**config.mk**
```make
export PLATFORM = ihp-sg13g2
export DESIGN_NAME = cov_stall_monitor
export DESIGN_NICKNAME = d
export VERILOG_FILES = /design/src/rtl/cov_stall_monitor.sv
export SDC_FILE = /design/constraint.sdc
export NUM_CORES = 1
export LEC_CHECK = 0
export ABC_AREA = 1
export BUFFER_PORTS_ARGS = -buffer_cell sg13g2_buf_2
export CELL_PAD_IN_SITES_DETAIL_PLACEMENT = 2
export CELL_PAD_IN_SITES_GLOBAL_PLACEMENT = 2
export CORE_ASPECT_RATIO = 1.4
export CORE_MARGIN = 25
export CORE_UTILIZATION = 35
export DETAILED_ROUTE_END_ITERATION = 6
export PLACE_DENSITY = 0.9
export SYNTH_ARGS = -nofsm -noshare
export SYNTH_HDL_FRONTEND = slang
export SYNTH_SLANG_ARGS = --single-unit
```
**constraint.sdc**
```tcl
create_clock -name clock -period 3.4 [get_ports clock]
set_input_delay 0.68 -clock clock [delete_from_list [all_inputs] [get_ports clock]]
set_output_delay 0.68 -clock clock [all_outputs]
set_load 0.02 [all_outputs]
```
**src/rtl/cov_stall_monitor.sv**
```systemverilog
// Coverage stagnation / round watchdog monitor driving a latched msip request.
// Per-channel stall counters scale their threshold with the coverage magnitude.
module cov_stall_monitor #(
  parameter int NUM_CH      = 2,
  parameter int COV_W       = 30,
  parameter int CNT_W       = 32,
  parameter int BASE_WAIT   = 1000,
  parameter int SCALE_SHIFT = 19,
  parameter int WDOG_LIMIT  = 50000,
  parameter int ALL_MODE    = 0
) (
  input  logic                    clock,
  input  logic                    reset,
  input  logic                    enable,
  input  logic [NUM_CH*COV_W-1:0] cov,
  input  logic [63:0]             tohost,
  input  logic                    irq_ack,
  output logic                    irq,
  output logic [NUM_CH:0]         irq_cause,
  output logic [15:0]             fired_count
);

  localparam int THR_W = CNT_W + COV_W;

  typedef enum logic [1:0] {
    IDLE,
    ASSERT,
    REARM
  } state_t;

  state_t state_q, state_d;

  logic              irq_q, irq_d;
  logic [NUM_CH:0]   cause_q, cause_d;
  logic [15:0]       fired_q, fired_d;
  logic [CNT_W-1:0]  wdog_q, wdog_d;
  logic [NUM_CH-1:0] stalled;
  logic              round_done;
  logic              ack;
  logic              wd_hit;
  logic              stall_sel;
  logic              trigger;
  logic              unused_tohost;

  assign round_done    = tohost[0];
  assign unused_tohost = ^tohost[63:1];
  assign ack           = (state_q == ASSERT) && irq_ack;
  assign wd_hit        = (wdog_q >= CNT_W'(WDOG_LIMIT));

  genvar g;
  for (g = 0; g < NUM_CH; g++) begin : g_ch
    logic [COV_W-1:0] cov_ch;
    logic [COV_W-1:0] pre_q, pre_d;
    logic [CNT_W-1:0] cnt_q, cnt_d;
    logic [THR_W-1:0] thr;

    assign cov_ch = cov[g*COV_W +: COV_W];

    // Wide product so large coverage values never wrap the threshold
    assign thr = THR_W'(BASE_WAIT)
               * ((THR_W'(cov_ch) >> SCALE_SHIFT) + THR_W'(1));

    assign stalled[g] = (THR_W'(cnt_q) >= thr);

    always_comb begin
      pre_d = pre_q;
      cnt_d = cnt_q;
      if (enable) begin
        if (round_done) begin
          cnt_d = '0;
        end else if (cov_ch != pre_q) begin
          pre_d = cov_ch;
          cnt_d = '0;
        end else if (cnt_q != '1) begin
          cnt_d = cnt_q + CNT_W'(1);
        end
      end
      if (ack) begin
        cnt_d = '0;
      end
    end

    always_ff @(posedge clock or negedge reset) begin
      if (!reset) begin
        pre_q <= '0;
        cnt_q <= '0;
      end else begin
        pre_q <= pre_d;
        cnt_q <= cnt_d;
      end
    end
  end

  always_comb begin
    wdog_d = wdog_q;
    if (enable) begin
      if (round_done) begin
        wdog_d = '0;
      end else if (wdog_q != '1) begin
        wdog_d = wdog_q + CNT_W'(1);
      end
    end
    if (ack) begin
      wdog_d = '0;
    end
  end

  assign stall_sel = (ALL_MODE != 0) ? (&stalled) : (|stalled);
  assign trigger   = enable && !round_done && (wd_hit || stall_sel);

  always_comb begin
    state_d = state_q;
    irq_d   = irq_q;
    cause_d = cause_q;
    fired_d = fired_q;
    unique case (state_q)
      IDLE: begin
        if (trigger) begin
          state_d = ASSERT;
          irq_d   = 1'b1;
          cause_d = {wd_hit, stalled};
          if (fired_q != 16'hFFFF) begin
            fired_d = fired_q + 16'd1;
          end
        end
      end
      ASSERT: begin
        if (ack) begin
          state_d = REARM;
          irq_d   = 1'b0;
        end
      end
      REARM: begin
        state_d = IDLE;
      end
      default: begin
        state_d = IDLE;
      end
    endcase
  end

  always_ff @(posedge clock or negedge reset) begin
    if (!reset) begin
      state_q <= IDLE;
      irq_q   <= 1'b0;
      cause_q <= '0;
      fired_q <= '0;
      wdog_q  <= '0;
    end else begin
      state_q <= state_d;
      irq_q   <= irq_d;
      cause_q <= cause_d;
      fired_q <= fired_d;
      wdog_q  <= wdog_d;
    end
  end

  assign irq         = irq_q;
  assign irq_cause   = cause_q;
  assign fired_count = fired_q;

endmodule

```
==> results.md, run 1 <==
- Status: aborted with a tool error
- Fail Step: global routing (5_1_grt)
- Tool error: [ERROR DPL-0033] detailed placement checks failed during check placement.
- Post-synthesis cell area: 0.02672 sq mm
- Post-synth cell types: 37
- Clock buffer depth: 3
- Main synth FF type: dfrbpq_1
- Port buffer count: 84
- Top post-synthesis cells by area: dfrbpq_1, nand2_1, nand3_1, xnor2_1, a21oi_1
- Mean Syn Cell Area: 12.86 sq um
- Worst EP Category: sequential cell input
- Synth warn: 1
- Pin count of the biggest net entering global routing: 17
- Cell row count: 86
- Starting Density: 35.31%
- Placed Instances: 2527
- Chip Height: 377.0 um
- Post-Syn Instances: 2078
- Final HPWL DP: 57830 um
- # IOs: 148
- Root buffer cell: buf_16
- Post-Syn Nets: 2206
- Register bit total from synthesis: 178
- CTS sink count: 178
- Cell taking the most area after synthesis: dfrbpq_1
- Antenna violations before repair: 1
- CTS buffer count: 49
- Post-GRT worst EP: g_ch[0].cnt_q[1]$_DFFE_PN0P_/D
- H-tree depth: 5
- Post-synthesis sequential area ratio: 32.63%
- Final RePlAce weighted congestion: 0.5079
- Width of the chip: 283.5 um
- Yosys top cell area share: 32.63%
cell families after synthesis:
group,share of synthesized area (%)
buffers and inverters,13.07
AO/OA/AOI/OAI,10.57
flip-flops,32.63
AND/OR/NAND/NOR,33.54
XOR/XNOR,7.604
multiplexers,2.587
what timing repair did:
action,in CTS
setup endpoints to repair,117
resized for setup,235
pin swaps,198
setup buffers,853
hold buffers,0
metrics by stage:
stage / instance area [sq um] / setup slack [ns]
floorplan: 26820 / -0.2146
global placement: 29540 / -0.6034
detailed placement: 29540 / -0.8888
CTS: 39240 / -0.5398
Yosys cell counts, types with 30 or more instances:
master / count
nor2_1: 78
nor2_2: 65
buf_8: 30
nand2b_1: 34
xor2_1: 43
a22oi_1: 35
nand4_1: 30
dfrbpq_1: 178
a21oi_1: 148
inv_2: 63
xnor2_1: 97
nand2_2: 88
nand2_1: 391
o21ai_1: 88
inv_1: 226
nand3_1: 247
mux2_1: 37
==> inputs of run 2 (changes only) <==
==> config.mk (replaced) <==
export PLATFORM = ihp-sg13g2
export DESIGN_NAME = cov_stall_monitor
export DESIGN_NICKNAME = d
export VERILOG_FILES = /design/src/rtl/cov_stall_monitor.sv
export SDC_FILE = /design/constraint.sdc
export NUM_CORES = 1
export LEC_CHECK = 0
export ABC_AREA = 1
export BUFFER_PORTS_ARGS = -buffer_cell sg13g2_buf_2
export CORE_MARGIN = 25
export CORE_UTILIZATION = 30
export DETAILED_ROUTE_END_ITERATION = 6
export PLACE_DENSITY_LB_ADDON = 0.15
export SYNTH_ARGS = -nofsm -noshare
export SYNTH_HDL_FRONTEND = slang
export SYNTH_SLANG_ARGS = --single-unit
==> constraint.sdc (replaced) <==
create_clock -name clock -period 4.4 [get_ports clock]
set_input_delay 0.88 -clock clock [delete_from_list [all_inputs] [get_ports clock]]
set_output_delay 0.88 -clock clock [all_outputs]
set_load 0.02 [all_outputs]
==> results.md, run 2 <==
- Status: complete, but fails checks (was aborted with a tool error)
- Failing checks: fanout limit
- Critical path class: in -> reg
- Pin count of the biggest net entering global routing: 17
- Fmax: 0.2529 GHz
- Setup ws final: 0.4454 ns
- CP max stage cell: nand2_1
- Depth of the worst register-to-register path: 46
- Root buffer cell: buf_16 (unchanged)
- Mean Syn Cell Area: 12.86 sq um (unchanged)
- R2r startpoint: g_ch[1].cnt_q[0]
- Leak Pwr: 3787 nW
- Final core utilization: 33.33%
- Starting Density: 30.46% (was 35.31%)
- Routed wire length per instance: 22.11 um
- Worst Tran Pin Value: 0.3674 ns
- Sw Share: 24.29%
- Chip Height: 348.5 um (was 377.0 um)
- Finished Layout Cells: 2261
- Count leader, synth: nand2_1 (unchanged)
- Clock Power Share: 38.7%
- Final hold violations: 0
- Synth cell count leaders: nand2_1, nand3_1, inv_1 (unchanged)
- Core Region: 0.08774 sq mm
- Antenna cells: 0
- Vias: 12940
- CP arrival: 4.13 ns
- Final HPWL DP: 40420 um (was 57830 um)
- Startpoint types: primary input
- Setup WS pre-CTS: -0.03230 ns (was -0.8888 ns)
- Final Max Slew Viols: 0
- Most used cell, CP: nand2_2
- # IOs: 148 (unchanged)
- Port buffer count: 84 (unchanged)
- First-pass GRT wire length: 81320 um
- Comb power frac: 21.1%
- Antenna violations before repair: 0
- Internal power: 4.439 mW
- Fin area: 0.02924 sq mm
- Vias/cell: 5.723
- Hold Startpoint: g_ch[1].cnt_q[2]
- Die area: 0.1214 sq mm
- Power per standard cell area: 200.7 mW/mm^2
- Max reg flops: 64
- WHS: 0.2890 ns
- Nets@finish: 2377
- Final Cycle Share: 89.88%
- Max-fanout violation count: 1
- Final RePlAce weighted congestion: 0.4872 (was 0.5079)
- Worst Setup SP: cov[22]
- Commonest non-fill, non-tap cell in the layout: nand2_1
- Width of the chip: 348.5 um (was 283.5 um)
- Biggest regs: g_ch.cnt_q x64, g_ch.pre_q x60, wdog_q x32
- Worst setup EP type: register
- Cell taking the most area after synthesis: dfrbpq_1 (unchanged)
- CTS buffer count: 49 (unchanged)
- Clk_skew: 0.005525 ns
- Max stage delay on crit path: 0.22 ns
- DRT iter0 DRCs: 514
- Clock period minus final worst setup slack: 3.955 ns
- Register bit total from synthesis: 178 (unchanged)
- Post-synthesis sequential area ratio: 32.63% (unchanged)
- P&R area growth vs syn: 9.424%
- Main synth FF type: dfrbpq_1 (unchanged)
- Req. time, crit path: 4.58 ns
- CTS sink count: 178 (unchanged)
- Hold depth: 2
- GRT Residual Overflow: 0
- Cell row count: 78 (was 86)
- Max-Cap Viols: 0
- Post-synth cell types: 37 (unchanged)
- Unrepaired setup endpoints after global routing: false
- CTS tree: done
- Area after DPL: 0.02687 sq mm (was 0.02954 sq mm)
- Hold Crit Class: reg -> reg
- Setup Viol. Count Final: 0
- Hold buffers post-CTS: 0 (unchanged)
- Psw: 1.426 mW
- Post-synthesis cell area: 0.02672 sq mm (unchanged)
- Post-Syn Nets: 2206 (unchanged)
- DR pass1 iterations: 4
- Seq pwr share: 40.2%
- Most frequent cells in the layout: nand2_1, nand3_1, inv_1
- Drt drc: 0
- Clock buffer depth: 3 (unchanged)
- Top post-synthesis cells by area: dfrbpq_1, nand2_1, nand3_1, xnor2_1, a21oi_1 (unchanged)
- Clock Latency Late Sink: 0.30 ns
- Critical-path maximum fanout: 6
- CTS clock-pin slew for the worst setup and hold paths: 0.02 ns
- Routed Antenna Nets: 0
- Share of layout cells above drive strength 1: 17.96%
- Synth warn: 1 (unchanged)
- Total track usage: 5.441%
- Taps Inserted: 0
- Max rail drop VDD: 8.009 mV
- H-tree depth: 5 (unchanged)
- Placed Instances: 2191 (was 2527)
- Relative slew slack: 85.35%
- Yosys top cell area share: 32.63% (unchanged)
- Final WL: 49990 um
- Post-Syn Instances: 2078 (unchanged)
- Most flops, register: g_ch.cnt_q
- Vias in the first global route: 13340
- Setup TNS: 0 ns
- Power Total: 5.868 mW
run 2: cell counts after synthesis:
Identical to the previous run, type by type.
run 2: final cells by class:
class                   count  area (sq um)
clock buffers              49          2223
flip-flops and latches    178          8720
repair buffers            217          1847
clock inverters            14         76.20
inverters                 304          1858
fillers                  5915         58500
multi-input cells        1499         14520
run 2: timing repair:
action	CTS	global route
resized for setup	0	2
setup buffers	0	7
setup endpoints to repair	0	21
endpoints found under the hold margin	0	0
run 2: final timing paths:
kind | to | slack (ns)
worst max register to register | g_ch[1].cnt_q[25] | 0.53
max in group asynchronous | g_ch[1].pre_q[26] | 2.53
worst min register to register | g_ch[1].cnt_q[2] | 0.29
min in group asynchronous | fired_count[8] | 0.81
worst min-delay path | g_ch[1].cnt_q[2] | 0.29
worst max-delay path | fired_count[11] | 0.45
run 2: power groups by stage:
stage,logic (mW),clock network (mW),registers [mW]
after floorplan,1.00,0,2.38
after global placement,1.23,0,2.37
after detailed placement,1.24,0,2.38
after CTS,1.25,2.30,2.36
after global routing,1.41,2.38,2.37
final,1.24,2.27,2.36
run 2: cell families (layout without fill, tap and decap cells):
group                  after synthesis  count (layout)  share of synthesized area [%]
flip-flops                         178             178                          32.63
XOR/XNOR                           140             140                          7.604
AND/OR/NAND/NOR                   1028            1028                          33.54
multiplexers                        38              38                          2.587
buffers and inverters              401             584                          13.07
AO/OA/AOI/OAI                      293             293                          10.57
run 2: critical path: cells and delay by family:
kind                      cells  cell delay [ns]
AOI/OAI and AO/OA             1             0.07
xor gates and xnor gates      7             1.07
buffers and inverters         3             0.28
and+or+nand+nor              20             1.84
run 2: routing by layer:
layer	vias up	global-route usage (%)	routed length (um)
Metal3	92	8.818	21880
Metal1	7171	-	-
Metal5	-	0	0
Metal4	0	0	410
Metal2	5676	13.39	27700
Power figures use the tool's default switching activity.
==> inputs of run 3 (changes only) <==
--- a/config.mk
+++ b/config.mk
@@ -5,11 +5,11 @@
 export SDC_FILE = /design/constraint.sdc
 export NUM_CORES = 1
 export LEC_CHECK = 0
-export ABC_AREA = 1
 export BUFFER_PORTS_ARGS = -buffer_cell sg13g2_buf_2
 export CORE_MARGIN = 25
 export CORE_UTILIZATION = 30
 export DETAILED_ROUTE_END_ITERATION = 6
+export MAX_ROUTING_LAYER = Metal4
 export PLACE_DENSITY_LB_ADDON = 0.15
 export SYNTH_ARGS = -nofsm -noshare
 export SYNTH_HDL_FRONTEND = slang
==> results.md, run 3 <==
- CTS buffer count: 49 (unchanged)
- Sw Share: 24.86% (was 24.29%)
- Critical path endpoint: fired_count[6] (was fired_count[11])
- Mean Syn Cell Area: 13.06 sq um (was 12.86 sq um)
- Clock Power Share: 37.5% (was 38.7%)
- Setup Viol. Count Final: 0 (unchanged)
- Worst Setup SP: cov[53] (was cov[22])
- CTS tree: done (unchanged)
- Synth warn: 1 (unchanged)
- Relative slew slack: 78.87% (was 85.35%)
- Count leader, synth: o21ai_1 (was nand2_1)
- Vias in the first global route: 17640 (was 13340)
- Clk_skew: 0.02299 ns (was 0.005525 ns)
- Antenna violations before repair: 0 (unchanged)
- DR pass1 iterations: 4 (unchanged)
- Share of layout cells above drive strength 1: 8.379% (was 17.96%)
- Max-fanout violation count: 1 (unchanged)
- Status: complete, but fails checks (unchanged)
- Seq. cell area: 0.008720 sq mm (unchanged)
- Cell row count: 85 (was 78)
- Final hold violations: 0 (unchanged)
- Startpoint types: primary input (unchanged)
- Multi-input gate area: 0.01880 sq mm (was 0.01452 sq mm)
- DRT iter0 DRCs: 749 (was 514)
- Placed Instances: 2692 (was 2191)
- R2r startpoint: g_ch[1].cnt_q[0] (unchanged)
- First-pass GRT wire length: 113600 um (was 81320 um)
- Routed wire length per instance: 25.82 um (was 22.11 um)
- Routed Antenna Nets: 0 (unchanged)
- Final Max Slew Viols: 0 (unchanged)
- Setup WS pre-CTS: -0.09728 ns (was -0.03230 ns)
- Die area: 0.1393 sq mm (was 0.1214 sq mm)
- CTS sink count: 178 (unchanged)
- Commonest non-fill, non-tap cell in the layout: buf_1 (was nand2_1)
- Biggest regs: g_ch.cnt_q x64, g_ch.pre_q x60, wdog_q x32 (unchanged)
- Worst setup EP type: register (unchanged)
- Post-synthesis cell area: 0.03133 sq mm (was 0.02672 sq mm)
- Clock buffer depth: 3 (unchanged)
- Max-Cap Viols: 0 (unchanged)
- Final Cycle Share: 93.47% (was 89.88%)
- Root buffer cell: buf_16 (unchanged)
- Final WL: 71180 um (was 49990 um)
- Hold Crit Class: reg -> reg (unchanged)
- Fillers: 6991 (was 5915)
- P&R area growth vs syn: 12.44% (was 9.424%)
- Setup ws final: 0.2873 ns (was 0.4454 ns)
- Finished Layout Cells: 2757 (was 2261)
- GRT Residual Overflow: 0 (unchanged)
- Most frequent cells in the layout: buf_1, o21ai_1, nand2_1 (was nand2_1, nand3_1, inv_1)
- Post-synth cell types: 40 (was 37)
- Clock period minus final worst setup slack: 4.113 ns (was 3.955 ns)
- Max rail drop VDD: 4.684 mV (was 8.009 mV)
- Clock Latency Late Sink: 0.32 ns (was 0.30 ns)
- # IOs: 148 (unchanged)
- Core Region: 0.1036 sq mm (was 0.08774 sq mm)
- Comb power frac: 24.5% (was 21.1%)
- Critical path class: in -> reg (unchanged)
- Vias/cell: 6.283 (was 5.723)
- Antenna cells: 0 (unchanged)
- Post-Syn Instances: 2399 (was 2078)
- Final RePlAce weighted congestion: 0.6084 (was 0.4872)
- Simple-Gate Fraction of Synth Area: 27.11% (was 33.54%)
- Depth of the worst register-to-register path: 21 (was 46)
- Power Total: 6.142 mW (was 5.868 mW)
- Fmax: 0.2431 GHz (was 0.2529 GHz)
- RR Endpoint: g_ch[1].cnt_q[21] (was g_ch[1].cnt_q[25])
- Taps Inserted: 0 (unchanged)
- Pin count of the biggest net entering global routing: 17 (unchanged)
- WHS: 0.2863 ns (was 0.2890 ns)
- Top post-synthesis cells by area: dfrbpq_1, o21ai_1, xnor2_1, nand2_1, nor2_1 (was dfrbpq_1, nand2_1, nand3_1, xnor2_1, a21oi_1)
- Starting Density: 30.23% (was 30.46%)
- Total track usage: 9.275% (was 5.441%)
- Leak Pwr: 4429 nW (was 3787 nW)
- Internal power: 4.611 mW (was 4.439 mW)
- Nets@finish: 2873 (was 2377)
- Post-synthesis mux area share: 4.285% (was 2.587%)
- Worst Tran Pin Value: 0.5297 ns (was 0.3674 ns)
- Final HPWL DP: 56890 um (was 40420 um)
- Drt drc: 0 (unchanged)
- Compound-Gate Fraction of Synth Area: 19.90% (was 10.57%)
- Chip Height: 373.2 um (was 348.5 um)
- Seq pwr share: 38.1% (was 40.2%)
- Cell taking the most area after synthesis: dfrbpq_1 (unchanged)
- Psw: 1.527 mW (was 1.426 mW)
- Power per standard cell area: 174.3 mW/mm^2 (was 200.7 mW/mm^2)
- Most flops, register: g_ch.cnt_q (unchanged)
- CTS clock-pin slew for the worst setup and hold paths: 0.02 ns (about the same)
- H-tree depth: 5 (unchanged)
- Synth cell count leaders: o21ai_1, nand2_1, nor2_1 (was nand2_1, nand3_1, inv_1)
- Max reg flops: 64 (unchanged)
- Yosys top cell area share: 27.83% (was 32.63%)
- Failing checks: fanout limit (unchanged)
- Vias: 17320 (was 12940)
- Req. time, crit path: 4.59 ns (was 4.58 ns)
- Hold buffers post-CTS: 0 (unchanged)
- CP arrival: 4.30 ns (was 4.13 ns)
- R2R setup slack: 0.48 ns (was 0.53 ns)
- Post-synthesis sequential area ratio: 27.83% (was 32.63%)
- Main synth FF type: dfrbpq_1 (unchanged)
- Width of the chip: 373.2 um (was 348.5 um)
- Post-Syn Nets: 2527 (was 2206)
- Critical-path maximum fanout: 8 (was 6)
- Register bit total from synthesis: 178 (unchanged)
- Unrepaired setup endpoints after global routing: false (unchanged)
- Port buffer count: 84 (unchanged)
- XOR/XNOR Fraction of Synth Area: 8.663% (was 7.604%)
- Main combinational cell family by area after synthesis: simple AND/OR/NAND/NOR gates (unchanged)
-- run 3: repair_timing --
item | in CTS | in global routing
endpoints found under the setup margin | 0 | 15
setup buffers | 0 | 2
gates resized for setup | 0 | 2
-- run 3: logic make-up after synthesis --
logic type,after synthesis
AOI/OAI and AO/OA,620
xor gates and xnor gates,187
buffers and inverters,396
DFF,178
muxes,74
and+or+nand+nor,944
-- run 3: worst min-delay path by stage --
stage	slack, ns	endpoint	from	cells past startpoint
6_report	0.29	g_ch[0].pre_q[25]	g_ch[0].pre_q[25]	2
5_1_grt	0.30	g_ch[1].pre_q[27]	g_ch[1].pre_q[27]	2
4_1_cts	0.29	g_ch[0].pre_q[25]	g_ch[0].pre_q[25]	2
3_5_place_dp	0.28	g_ch[0].pre_q[25]	g_ch[0].pre_q[25]	2
3_3_place_gp	0.28	g_ch[0].pre_q[20]	g_ch[0].pre_q[20]	2
2_1_floorplan	0.27	g_ch[0].pre_q[22]	g_ch[0].pre_q[22]	2
-- run 3: routing by layer --
metal / up-vias / part of all wire, % / wire length, um / track usage (%)
Metal3: 282 / 45 / 31760 / 10.74
Metal4: 0 / 1.9 / 1378 / 0.07001
Metal2: 7951 / 53 / 38040 / 16.64
Metal1: 9090 / - / - / -
Metal5: - / 0 / 0 / -
-- run 3: layout make-up --
| cell class | count | share of cell area [%] |
|---|---|---|
| inverter | 57 | 0.8858 |
| sequential | 178 | 24.75 |
| clock buffer | 49 | 6.309 |
| multi-input combinational | 1825 | 53.36 |
| clock inverter | 14 | 0.2163 |
| timing repair buffer | 634 | 14.48 |
-- run 3: metrics by stage --
| stage | TNS [ns] | utilization, % | cell area [sq um] |
|---|---|---|---|
| floorplan | 0 | - | 31330 |
| global placement | -0.3211 | 31.75 | 32910 |
| detailed placement | -1.232 | 31.75 | 32910 |
| CTS | 0 | 33.97 | 35200 |
| global route | 0 | 34.00 | 35230 |
| finish | 0 | 34.00 | 35230 |
-- run 3: power by group through the flow --
stage / combinational (mW) / sequential, mW / clock, mW
after floorplan: 1.06 / 2.35 / 0
after global placement: 1.47 / 2.35 / 0
after detailed placement: 1.50 / 2.35 / 0
after CTS: 1.51 / 2.34 / 2.34
after global routing: 1.67 / 2.35 / 2.42
final: 1.50 / 2.34 / 2.30
-- run 3: worst max-delay path, cell delays in order --
cell and delay [ns]:
buf_2 0.08, buf_2 0.12, buf_8 0.10, buf_1 0.08, buf_2 0.12, nor2_1 0.20
or2_1 0.15, xor2_1 0.08, a22oi_1 0.13, nand4_1 0.13, buf_2 0.12, nor4_1 0.14
a22oi_1 0.10, or4_1 0.23, a221oi_1 0.22, nor3_2 0.09, buf_1 0.10, nor3_1 0.16
o21ai_1 0.11, xnor2_1 0.10, a221oi_1 0.14, o21ai_1 0.10, buf_2 0.10, nand3b_1 0.05
buf_4 0.12, buf_8 0.09, nand4_1 0.13, xnor2_1 0.12
